$ cat src/rtl/if_stage_sequencer_pkg.sv
// Shared fetch-stage types and constants (also used by decode and the hazard unit).
package if_stage_sequencer_pkg;

    localparam int unsigned XLEN              = 32;
    localparam int unsigned INSTR_BYTES       = 4;
    localparam int unsigned MEM_BYTES_DEFAULT = 60;

    localparam logic [XLEN-1:0] HALT_WORD_DEFAULT = 32'hFFFF_FFFF;
    localparam logic [XLEN-1:0] RESET_PC_DEFAULT  = 32'h0000_0000;

    typedef enum logic [1:0] {
        ST_RUN   = 2'd0,
        ST_FAULT = 2'd1,
        ST_HALT  = 2'd2
    } fetch_state_t;

    // IF/ID payload carried alongside the valid bit
    typedef struct packed {
        logic [XLEN-1:0] pc;
        logic [XLEN-1:0] pc4;
        logic [XLEN-1:0] instr;
    } ifid_payload_t;

endpackage

$ cat src/rtl/if_stage_sequencer_ifid_pipe_reg.sv
// IF/ID pipeline register with bubble / hold / load controls (bubble > hold > load).
// Ports:
//   clk, rst_n    clock, async active-low reset
//   bubble_i      clear valid and instr (pc fields kept)
//   hold_i        keep every field
//   load_i        capture payload_i as a valid instruction
//   payload_i     {pc, pc4, instr} to capture
//   valid_o       register holds a real instruction
//   payload_o     registered {pc, pc4, instr}
module ifid_pipe_reg
    import if_stage_sequencer_pkg::*;
(
    input  logic          clk,
    input  logic          rst_n,
    input  logic          bubble_i,
    input  logic          hold_i,
    input  logic          load_i,
    input  ifid_payload_t payload_i,
    output logic          valid_o,
    output ifid_payload_t payload_o
);

    logic          valid_q, valid_d;
    ifid_payload_t payload_q, payload_d;

    // Next-value selection; neither load nor hold means an implicit bubble
    always_comb begin
        valid_d   = valid_q;
        payload_d = payload_q;
        if (bubble_i) begin
            valid_d         = 1'b0;
            payload_d.instr = '0;
        end else if (hold_i) begin
            valid_d   = valid_q;
            payload_d = payload_q;
        end else if (load_i) begin
            valid_d   = 1'b1;
            payload_d = payload_i;
        end else begin
            valid_d         = 1'b0;
            payload_d.instr = '0;
        end
    end

    always_ff @(posedge clk or negedge rst_n) begin
        if (!rst_n) begin
            valid_q   <= 1'b0;
            payload_q <= '0;
        end else begin
            valid_q   <= valid_d;
            payload_q <= payload_d;
        end
    end

    assign valid_o   = valid_q;
    assign payload_o = payload_q;

endmodule

$ cat src/rtl/if_stage_sequencer.sv
// Fetch-stage controller: owns the PC, addresses instruction memory, fills IF/ID,
// traps bad fetch addresses, stops on the halt word and counts valid fetches.
// Ports:
//   clk, rst_n                   clock, async active-low reset
//   stall, flush                 hazard-unit hold / squash requests
//   redirect_valid, redirect_pc  taken branch/jump target
//   imem_addr, imem_rdata        instruction memory (same-cycle read)
//   ifid_valid/pc/pc4/instr      IF/ID register contents
//   pc_fault, halted             FAULT / HALT state indication
//   fetch_count                  instructions written valid into IF/ID
module if_stage_sequencer
    import if_stage_sequencer_pkg::*;
#(
    parameter int unsigned MEM_BYTES = MEM_BYTES_DEFAULT,
    parameter logic [31:0] RESET_PC  = RESET_PC_DEFAULT,
    parameter logic [31:0] HALT_WORD = HALT_WORD_DEFAULT
) (
    input  logic        clk,
    input  logic        rst_n,
    input  logic        stall,
    input  logic        flush,
    input  logic        redirect_valid,
    input  logic [31:0] redirect_pc,
    output logic [31:0] imem_addr,
    input  logic [31:0] imem_rdata,
    output logic        ifid_valid,
    output logic [31:0] ifid_pc,
    output logic [31:0] ifid_pc4,
    output logic [31:0] ifid_instr,
    output logic        pc_fault,
    output logic        halted,
    output logic [31:0] fetch_count
);

    fetch_state_t    state_q, state_d;
    logic [XLEN-1:0] pc_q, pc_d;
    logic [XLEN-1:0] cnt_q, cnt_d;
    logic [XLEN-1:0] pc_plus4;
    logic            fetch_ok;
    logic            ifid_bubble, ifid_hold, ifid_load;
    ifid_payload_t   ifid_in, ifid_out;

    // 33-bit range check so addresses near 2^32 cannot wrap into range
    assign fetch_ok = (pc_q[1:0] == 2'b00) &&
                      ((33'(pc_q) + 33'd3) < 33'(MEM_BYTES));
    assign pc_plus4 = pc_q + XLEN'(INSTR_BYTES);

    // Next-state, next-PC, counter and IF/ID control
    always_comb begin
        state_d     = state_q;
        pc_d        = pc_q;
        cnt_d       = cnt_q;
        ifid_bubble = flush || redirect_valid;
        ifid_hold   = 1'b0;
        ifid_load   = 1'b0;
        unique case (state_q)
            ST_RUN: begin
                if (redirect_valid) begin
                    pc_d = redirect_pc;
                end else if (stall) begin
                    ifid_hold = 1'b1;
                end else if (!fetch_ok) begin
                    state_d = ST_FAULT;
                end else begin
                    pc_d = pc_plus4;
                    if (!flush) begin
                        ifid_load = 1'b1;
                        cnt_d     = cnt_q + 32'd1;
                        // Halt word is delivered to IF/ID; PC stays on it
                        if (imem_rdata == HALT_WORD) begin
                            state_d = ST_HALT;
                            pc_d    = pc_q;
                        end
                    end
                end
            end
            ST_FAULT, ST_HALT: begin
                // Only a redirect leaves these states; IF/ID drains to bubbles
                if (redirect_valid) begin
                    state_d = ST_RUN;
                    pc_d    = redirect_pc;
                end
            end
            default: begin
                state_d = ST_RUN;
            end
        endcase
    end

    always_ff @(posedge clk or negedge rst_n) begin
        if (!rst_n) begin
            state_q <= ST_RUN;
            pc_q    <= RESET_PC;
            cnt_q   <= '0;
        end else begin
            state_q <= state_d;
            pc_q    <= pc_d;
            cnt_q   <= cnt_d;
        end
    end

    assign ifid_in = '{pc: pc_q, pc4: pc_plus4, instr: imem_rdata};

    ifid_pipe_reg u_ifid (
        .clk       (clk),
        .rst_n     (rst_n),
        .bubble_i  (ifid_bubble),
        .hold_i    (ifid_hold),
        .load_i    (ifid_load),
        .payload_i (ifid_in),
        .valid_o   (ifid_valid),
        .payload_o (ifid_out)
    );

    assign imem_addr   = pc_q;
    assign ifid_pc     = ifid_out.pc;
    assign ifid_pc4    = ifid_out.pc4;
    assign ifid_instr  = ifid_out.instr;
    assign pc_fault    = (state_q == ST_FAULT);
    assign halted      = (state_q == ST_HALT);
    assign fetch_count = cnt_q;

endmodule
$ cat config.mk
export PLATFORM = asap7
export DESIGN_NAME = if_stage_sequencer
export DESIGN_NICKNAME = d
export VERILOG_FILES = /design/src/rtl/if_stage_sequencer_pkg.sv /design/src/rtl/if_stage_sequencer_ifid_pipe_reg.sv /design/src/rtl/if_stage_sequencer.sv
export SDC_FILE = /design/constraint.sdc
export NUM_CORES = 1
export LEC_CHECK = 0
export BUFFER_PORTS_ARGS = -buffer_cell BUFx3_ASAP7_75t_R
export CORE_ASPECT_RATIO = 0.6
export CORE_MARGIN = 1
export CORE_UTILIZATION = 59
export CORNER = BC
export DETAILED_ROUTE_END_ITERATION = 12
export HOLD_SLACK_MARGIN = 3.0
export PLACE_DENSITY_LB_ADDON = 0.3
export SLEW_MARGIN = 25
export SYNTH_ARGS = -nofsm -noshare
export SYNTH_HDL_FRONTEND = slang
export SYNTH_SLANG_ARGS = --single-unit
$ cat constraint.sdc
# times in ps, capacitances in fF
create_clock -name clk -period 490 [get_ports clk]
set_input_delay 98 -clock clk [delete_from_list [all_inputs] [get_ports clk]]
set_output_delay 98 -clock clk [all_outputs]
set_load 0.5 [all_outputs]
Word-level counts from Yosys, hierarchy flattened
Cells that the tools add are included.
{"block": "classes", "addsub": 3, "mul": 0, "n_div": 0, "magnitude_cmp": 1, "eq_ne": 12, "shifts": 0, "n_mux": 28, "n_bitwise": 5, "n_reduce_logical": 10}
{"cell": "$mux W32", "count": 9}
{"cell": "$pmux W32 S2", "count": 1}
{"cell": "$add A32 B2 Y33 const B", "count": 1}
{"cell": "$lt A33 B6 Y1 const B", "count": 1}
{"cell": "$add A32 B1 Y32 const B", "count": 1}
{"cell": "$add A32 B3 Y32 const B", "count": 1}
{"cell": "$eq A32 B32 Y1 const B", "count": 1}
{"cell": "$reduce_and A5 Y1", "count": 3}
{"cell": "$mux W2", "count": 6}
{"cell": "$ne A3 B3 Y1 const B", "count": 4}
{"cell": "$mux W1", "count": 11}
{"cell": "$ne A2 B2 Y1 const B", "count": 4}
{"cell": "$not A1 Y1", "count": 5}
{"cell": "$logic_not A2 Y1", "count": 2}
{"cell": "$ne A4 B4 Y1 const B", "count": 1}
{"cell": "$pmux W2 S2", "count": 1}
{"cell": "$reduce_and A3 Y1", "count": 1}
{"cell": "$eq A2 B1 Y1 const B", "count": 1}
{"cell": "$eq A2 B2 Y1 const B", "count": 1}
{"cell": "$reduce_bool A2 Y1", "count": 1}
{"cell": "$reduce_or A2 Y1", "count": 1}
{"cell": "$logic_and A1 B1 Y1", "count": 1}
{"cell": "$logic_or A1 B1 Y1", "count": 1}
{"block": "word_totals", "ff_bits": 163, "latch_bits": 0, "mem_bits_rw": 0, "mem_bits_ro": 0, "in_bits": 69, "out_inout_bits": 163, "word_cells": 66, "n_memories": 0}

Logic depth before layout (Yosys ltp)
Gate-level depths: netlist of the first run.
{"block": "depth", "word_depth": 10, "depth_mapped": 12, "ltp_nobuf": 8}

Modules after synthesis
From an unflattened synthesis of the first run, not the netlist that was laid out.
{"block": "hier_totals", "hier_cells": 1057, "hier_area_um2": 143.248}
{"mod": "if_stage_sequencer", "n_inst": 1, "cells_per_inst": 590, "area_per_inst_um2": 76.093, "seq_area_each_um2": 25.019}
{"mod": "ifid_pipe_reg", "n_inst": 1, "cells_per_inst": 467, "area_per_inst_um2": 67.155, "seq_area_each_um2": 36.771}

Least setup slack after synthesis of the first run
Ideal clock, no wire load.
{"block": "synth_timing", "path_type": "register to register", "from": "register pc_q[7], in the netlist imem_addr[7]", "to": "register u_ifid.payload_q, in the netlist u_ifid.payload_o[29]", "setup_time_ps": 14.7, "t_arrival_ps": 308.9, "slack_ps": 166.4, "stages_incl_launch_ff": 12, "path_cell_list": "DFFASRHQNx1 > OR4x2 > OR4x1 > BUFx3 > OA31x2 > AO21x1 > OR5x1 > OR5x1 > BUFx6f > NOR2x2 > BUFx6f > AO22x2"}
{"block": "synth_via", "elab_chain_len": 10}
{"item": "start, declared", "line_no": "if_stage_sequencer.sv:36", "source": "logic [XLEN-1:0] pc_q, pc_d;"}
{"item": "start signal, assigned", "line_no": "if_stage_sequencer.sv:97", "source": "pc_q <= pc_d;"}
{"item": "$add A32 B2 Y33", "line_no": "if_stage_sequencer.sv:45", "source": "((33'(pc_q) + 33'd3) < 33'(MEM_BYTES));"}
{"item": "$lt A33 B6 Y1", "line_no": "if_stage_sequencer.sv:45"}
{"item": "$logic_and A1 B1 Y1", "line_no": "if_stage_sequencer.sv:44", "source": "assign fetch_ok = (pc_q[1:0] == 2'b00) &&"}
{"item": "$mux W1", "line_no": "if_stage_sequencer.sv:62", "source": "end else if (!fetch_ok) begin"}
{"item": "$mux W1", "line_no": "if_stage_sequencer.sv:60", "source": "end else if (stall) begin"}
{"item": "$mux W1", "line_no": "if_stage_sequencer.sv:58", "source": "if (redirect_valid) begin"}
{"item": "$mux W1", "line_no": "if_stage_sequencer.sv:56", "source": "unique case (state_q)"}
{"item": "$mux W32", "line_no": "if_stage_sequencer_ifid_pipe_reg.sv:36", "source": "end else if (load_i) begin"}
{"item": "$mux W32", "line_no": "if_stage_sequencer_ifid_pipe_reg.sv:33", "source": "end else if (hold_i) begin"}
{"item": "$mux W32", "line_no": "if_stage_sequencer_ifid_pipe_reg.sv:30", "source": "if (bubble_i) begin"}
{"item": "end signal, assigned", "line_no": "if_stage_sequencer_ifid_pipe_reg.sv:51", "source": "payload_q <= payload_d;"}
{"item": "end, declared", "line_no": "if_stage_sequencer_ifid_pipe_reg.sv:24", "source": "ifid_payload_t payload_q, payload_d;"}
No other way between the ends. The select of a mux whose other input is x is not followed.
A chain may end at the register's enable or synchronous reset.

Worst setup path in the final report of the first run
{"block": "layout_timing", "from": "register pc_q[2], in the netlist imem_addr[2]", "to": "register u_ifid.payload_q, in the netlist u_ifid.payload_o[10]"}
The elaborated chain is that of the path after synthesis.

==> results.yml, run 1 <==
route:
  drt_pre_antenna_iters: 4
  final_antenna_net_count: 0
  routed_wl_um: 2850
  detailedRoute.firstIterationViolations: 313
  detailroute.via_count: 9494
  drc_errors: 0
  vias_per_std_cell: 7.34
  wl_per_cell_um: 2.21
synthesis:
  synthesis.instances: 834
  share_of_the_synthesized_area_in_compound_gates_ao_oa_aoi_oai: 0.168
  post_synth_cell_types: 43
  synth-adder-area-share: 0.00106
  yosys.area_share.simple: 0.196
  largest_family_of_logic_cells_by_synthesized_area: "simple AND/OR/NAND/NOR gates"
  dominant_synthesized_flop_cell: "DFFASRHQNx1_ASAP7_75t_R"
  portion_of_the_post_synthesis_area_used_by_sequential_elements: 0.494
  synth.yosys.warnings: 1
  ys_ff_latch: 161
  synth.cell_area_sq_um: 124
  asyncSetResetFlopFracSynth: 1.00
  postSynthAreaPerCell_sq_um: 0.148
  synth_xor_area_frac: 0.0404
outcome:
  outcome: "finished, final reports clean"
cts:
  clock_tree.root_cell: "BUFx4_ASAP7_75t_R"
  cts_tree: "built"
  cts.repair_timing.setup_buffer_count: 0
  post_cts_resize_count: 0
  htree_num_levels: 4
  cts.clk_slew.worst_paths_ps: 12
  worst_skew_pair.late_latency_ps: 63
  tritoncts.num_buffers: 17
  cts.hold.buffers_added: 0
  cts_num_sinks: 161
  longest_clk_path_bufs: 2
cells_and_area:
  regArea_sq_um: 61.0
  nNetsFinal: 1268
  flow.area_growth_from_synthesis_pct: 25.7
  count_of_filler_cells_inserted_in_the_layout: 1036
  fraction_of_final_layout_cells_sized_beyond_drive_strength_1: 0.376
  final_design_area_no_fill_sq_um: 155
  antenna_cells: 0
  multi_input_comb_area_sq_um: 50.2
global_route:
  grt-ovfl-total: 0
  grt_pass1_vias: 8306
  global_route_total_usage_across_every_layer: 0.126
  grt_first_pass_wirelength_um: 4410
  grt_start_max_net_pins: 77
critical_path:
  cp.required_ps: 538
  arrival_ps: 487
  worstPathMaxFanout: 40
  critPathCaptureType: "register"
  type_of_the_setup_path_with_the_least_slack: "reg -> reg"
  critical_path.startpoint_type: "register"
placed_design:
  detailedPlace.worstSlack_ps: 67.6
  numPortBuffers: 231
  postPlaceCellArea_sq_um: 149
  routabilityCongestion: 0.600
  detail_placement_hpwl_um: 2190
floorplan:
  initial_utilization: 0.599
  io-pin-count: 232
  die_h_um: 13.2
  die-area_sq_um: 273
  core_area_sq_um: 206
  die_w_um: 20.7
  fp-row-count: 41
timing:
  slew_viol_final: 0
  fin_tns_setup_ps: 0
  finClkSkew_ps: 4.54
  rsz0062_at_grt: "no"
  hold_violations_final: 0
  finalWorstPathRequiredPeriod_ps: 439
  max_clock_freq_mhz: 2280
  finalSetupViolations: 0
  worst_slew_pin_slew_ps: 166
  max_slew_margin: 0.482
  period_share: 0.896
  postLayoutSetupSlackWorst_ps: 51.2
power_and_ir_drop:
  p_leak_nw: 83.1
  irDropWorstVdd_uv: 3090
  power_density_nw_per_um2: 6280
min_path:
  min_delay_path_class: "in -> async"
flow_run:
  max-cap-violations: 0
layout by cell type (no fill, tap or decap), types with 3 or more instances in the layout:
cell,instances
BUFx3_ASAP7_75t_R,237
XNOR2x2_ASAP7_75t_R,29
AND2x2_ASAP7_75t_R,62
OAI22x1_ASAP7_75t_R,6
NOR3x1_ASAP7_75t_R,3
OR5x1_ASAP7_75t_R,18
AND4x1_ASAP7_75t_R,10
AO22x1_ASAP7_75t_R,9
BUFx8_ASAP7_75t_R,3
NAND2x1_ASAP7_75t_R,11
INVx4_ASAP7_75t_R,4
NOR2x1_ASAP7_75t_R,18
OR4x1_ASAP7_75t_R,44
AO22x2_ASAP7_75t_R,32
AOI22x1_ASAP7_75t_R,27
INVx1_ASAP7_75t_R,172
OA211x2_ASAP7_75t_R,3
OA21x2_ASAP7_75t_R,19
AO21x1_ASAP7_75t_R,21
DFFASRHQNx1_ASAP7_75t_R,161
OR3x1_ASAP7_75t_R,40
TIEHIx1_ASAP7_75t_R,161
OR3x2_ASAP7_75t_R,3
AND3x1_ASAP7_75t_R,7
AND5x1_ASAP7_75t_R,8
AOI21x1_ASAP7_75t_R,9
OR2x2_ASAP7_75t_R,21
BUFx10_ASAP7_75t_R,17
OAI21x1_ASAP7_75t_R,25
final timing paths:
path,from,to,slack [ps],cells after the start
setup / recovery,imem_addr[2],u_ifid.payload_o[10],51,8
hold / removal,rst_n,u_ifid.payload_o[73],37,1
setup reg to reg,imem_addr[2],u_ifid.payload_o[10],51,8
hold reg to reg,u_ifid.payload_o[37],u_ifid.payload_o[37],41,1
max in group asynchronous,rst_n,u_ifid.payload_o[35],323,3
min in group clk,u_ifid.payload_o[37],u_ifid.payload_o[37],41,1
cell usage after synthesis (all sizes together), types with 2 or more instances:
library cell	instances	area (sq um)
AND2	62	5.42
AND3	7	0.612
AND4	10	1.02
AND5	8	0.933
AO21	21	1.84
AO211	2	0.467
AO22	41	5.85
AOI21	9	1.05
AOI22	27	3.94
AOI221	2	0.408
BUF	55	4.81
DFFASRHQN	161	61.0
INV	172	7.52
NAND2	12	1.11
NAND3	2	0.321
NOR2	19	1.72
NOR3	3	0.481
OA21	19	1.94
OA211	3	0.350
OA31	2	0.437
OAI21	25	2.92
OAI22	6	0.875
OR2	22	2.01
OR3	43	3.81
OR4	46	4.72
OR5	18	2.10
XNOR2	30	4.83
registers in the layout, summed over array words and instances, names as in the netlist:
name	count
u_ifid.valid_o	1
imem_addr	32
u_ifid.payload_o	94
fetch_count	32
state_q	2
power breakdown:
group          internal (mW)  switching [mW]  total, mW  leakage [nW]
combinational         0.0724          0.0886      0.161          61.3
sequential             0.324          0.0257      0.350          17.1
clock                  0.262           0.202      0.464          4.80
total                  0.659           0.316      0.975          83.1
worst max-delay path, stage by stage (launching register included):
cell and delay [ps]:
DFFASRHQNx1_ASAP7_75t_R 63, OR4x1_ASAP7_75t_R 63, OR4x1_ASAP7_75t_R 60, NOR3x1_ASAP7_75t_R 27, NOR2x1_ASAP7_75t_R 14, OR5x1_ASAP7_75t_R 34, OR5x1_ASAP7_75t_R 55, NOR2x2_ASAP7_75t_R 54
AO22x2_ASAP7_75t_R 33
logic make-up after synthesis:
kind of cell	after synthesis
simple gates	252
buf+inv	227
compound gates	161
flops	161
xor+xnor	31
fa+ha+maj	1
other cells	1
routing by layer:
metal,vias up,track usage,wire length [um]
M7,-,0,0
M6,0,0,0
M5,0,0.0311,86
M4,131,0.0621,552
M3,1027,0.210,1200
M2,4987,0.328,1010
M1,3349,-,-
metrics by stage:
step	utilization	hold WS [ps]	power (mW)	instances
finish	0.753	37.1	0.975	1294
global route	0.753	34.9	1.00	1294
CTS	0.751	40.6	0.974	1293
detailed placement	0.725	40.4	0.515	1261
global placement	0.723	39.4	0.513	1259
floorplan	-	38.1	0.459	994
final cells by class:
type | count | share of cell area
inverter | 172 | 0.0485
timing repair buffer | 241 | 0.139
sequential | 161 | 0.393
clock buffer | 23 | 0.0285
clock inverter | 9 | 0.00676
tie | 161 | 0.0454
tap | 82 | 0.0154
multi-input combinational | 445 | 0.324
Power figures use the tool's default switching activity.
==> run 2: changes to the inputs <==
--- a/config.mk
+++ b/config.mk
@@ -6,7 +6,6 @@
 export NUM_CORES = 1
 export LEC_CHECK = 0
 export BUFFER_PORTS_ARGS = -buffer_cell BUFx3_ASAP7_75t_R
-export CORE_ASPECT_RATIO = 0.6
 export CORE_MARGIN = 1
 export CORE_UTILIZATION = 59
 export CORNER = BC
==> run 2 against run 1 <==
Clock power shrank 3%. Sequential cell count unchanged. Via count fell by 3.3%. Final cell count up 1.7%. Global-route usage fell by 0.51 points. First-iteration DRC count shrank 30%. Worst setup slack better by 5.1 ps. Largest power group unchanged.
==> results.yml, run 2 (synthesis results as in run 1) <==
outcome:
  outcome: "finished, final reports clean"
timing:
  fin_tns_setup_ps: 0
  finalSetupViolations: 0
  rsz0062_at_grt: "no"
  worst_slew_pin_slew_ps: 164
  finalWorstPathRequiredPeriod_ps: 434
  slew_viol_final: 0
  max_slew_margin: 0.487
  postLayoutSetupSlackWorst_ps: 56.3
  finClkSkew_ps: 5.07
  hold_violations_final: 0
  max_clock_freq_mhz: 2310
  period_share: 0.885
cells_and_area:
  nNetsFinal: 1266
  final_design_area_no_fill_sq_um: 157
  count_of_filler_cells_inserted_in_the_layout: 1026
  antenna_cells: 0
  flow.area_growth_from_synthesis_pct: 26.9
  fraction_of_final_layout_cells_sized_beyond_drive_strength_1: 0.375
  final_common_cell: "BUFx3_ASAP7_75t_R"
  layoutNonFillerInstCount: 1316
  largest_register_ffs: 94
  final_core_util: 0.759
  layout.cells.most_common_list: "BUFx3_ASAP7_75t_R, INVx1_ASAP7_75t_R, DFFASRHQNx1_ASAP7_75t_R, TIEHIx1_ASAP7_75t_R, AND2x2_ASAP7_75t_R"
cts:
  cts.repair_timing.setup_buffer_count: 0
  cts.clk_slew.worst_paths_ps: 15
  clock_tree.root_cell: "BUFx4_ASAP7_75t_R"
  longest_clk_path_bufs: 2
  cts_tree: "built"
  cts.hold.buffers_added: 0
  tritoncts.num_buffers: 17
  htree_num_levels: 4
  post_cts_resize_count: 0
  worst_skew_pair.late_latency_ps: 64
  cts_num_sinks: 161
route:
  wl_m4_um: 343
  drt_pre_antenna_iters: 4
  detailroute.via_count: 9176
  wl_per_cell_um: 2.02
  final_antenna_net_count: 0
  vias_per_std_cell: 6.97
  detailedRoute.firstIterationViolations: 220
  detailroute.wirelength.m3_um: 1320
  routed_wl_um: 2660
  drc_errors: 0
  wl_m2_um: 883
critical_path:
  worstPathMaxFanout: 40
  critical_path.startpoint_type: "register"
  cp-startpoint: "imem_addr[2]"
  rr_endpoint: "u_ifid.payload_o[5]"
  regToRegStartpoint: "imem_addr[2]"
  path_delay_family: "simple AND/OR/NAND/NOR gates"
  arrival_ps: 482
  critical_path.slowest_cell: "DFFASRHQNx1_ASAP7_75t_R"
  cp_num_buf_inv: 0
  critPathCaptureType: "register"
  timing.critical_path.slowest_cell_delay_ps: 63
  cp.required_ps: 538
  crit_chain: "OR4x1 -> OR4x1 -> NOR3x1 -> NOR2x1 -> OR5x1 -> OR5x1 -> NOR2x2 -> AO22x2"
  worst_r2r_path_depth: 8
  type_of_the_setup_path_with_the_least_slack: "reg -> reg"
  worst_reg2reg_setup_slack_ps: 56
floorplan:
  die-area_sq_um: 271
  die_h_um: 16.5
  io-pin-count: 232
  fp-row-count: 53
  die_w_um: 16.5
  initial_utilization: 0.599
  core_area_sq_um: 206
flow_run:
  max-cap-violations: 0
power_and_ir_drop:
  power_density_nw_per_um2: 6110
  irDropWorstVdd_uv: 3060
  netSwitchingFraction: 0.349
  power.combinational.fraction: 0.166
  power.switching_mw: 0.334
  intPower_mw: 0.623
  power_frac_clock: 0.468
  p_leak_nw: 83.0
  share_seq_of_total_power: 0.366
global_route:
  global_route_total_usage_across_every_layer: 0.121
  grt_start_max_net_pins: 92
  grt_pass1_vias: 8491
  grt-ovfl-total: 0
  grt_first_pass_wirelength_um: 4220
placed_design:
  numPortBuffers: 231
  detailedPlace.worstSlack_ps: 71.4
  routabilityCongestion: 0.583
  postPlaceCellArea_sq_um: 150
  dp.cells: 1282
  detail_placement_hpwl_um: 2030
min_path:
  min_delay_path_class: "in -> async"
[run 2: layout make-up]
type / count / area (sq um) / area share
Sequential cell: 161 / 61.0 / 0.390
Multi-Input combinational cell: 445 / 50.2 / 0.321
Timing Repair Buffer: 239 / 21.7 / 0.139
Inverter: 172 / 7.52 / 0.0480
Tie cell: 161 / 7.04 / 0.0449
Clock buffer: 19 / 3.62 / 0.0231
Tap cell: 106 / 3.09 / 0.0197
Clock inverter: 13 / 2.42 / 0.0154
[run 2: power groups by stage]
| stage | registers [mW] | clock network, mW | logic, mW |
|---|---|---|---|
| 2_1_floorplan | 0.342 | 0 | 0.117 |
| 3_3_place_gp | 0.357 | 0 | 0.154 |
| 3_5_place_dp | 0.358 | 0 | 0.156 |
| 4_1_cts | 0.350 | 0.450 | 0.156 |
| 5_1_grt | 0.351 | 0.464 | 0.167 |
| 6_report | 0.350 | 0.448 | 0.159 |
[run 2: metrics by stage]
stage                     power [mW]  hold WS, ps
after detailed placement       0.513         39.9
final                          0.957         32.7
after floorplan                0.459         38.1
after global placement         0.511         39.5
after global routing           0.982         31.5
after CTS                      0.956         40.0
[run 2: how the worst max path moves through the flow]
stage | end | slack (ps) | cells past startpoint
finish | u_ifid.payload_o[5] | 56 | 8
global route | u_ifid.payload_o[5] | 48 | 8
CTS | u_ifid.payload_o[5] | 69 | 8
detailed placement | u_ifid.payload_o[5] | 71 | 8
global placement | u_ifid.payload_o[3] | 73 | 8
floorplan | u_ifid.payload_o[29] | 166 | 11
[run 2: per-layer routing]
layer	part of all wire	GRT usage	vias up
M6	0	0	0
M3	0.49	0.243	711
M2	0.33	0.275	4972
M4	0.13	0.0449	148
M7	0	0	-
M5	0.044	0.0330	0
M1	-	-	3345
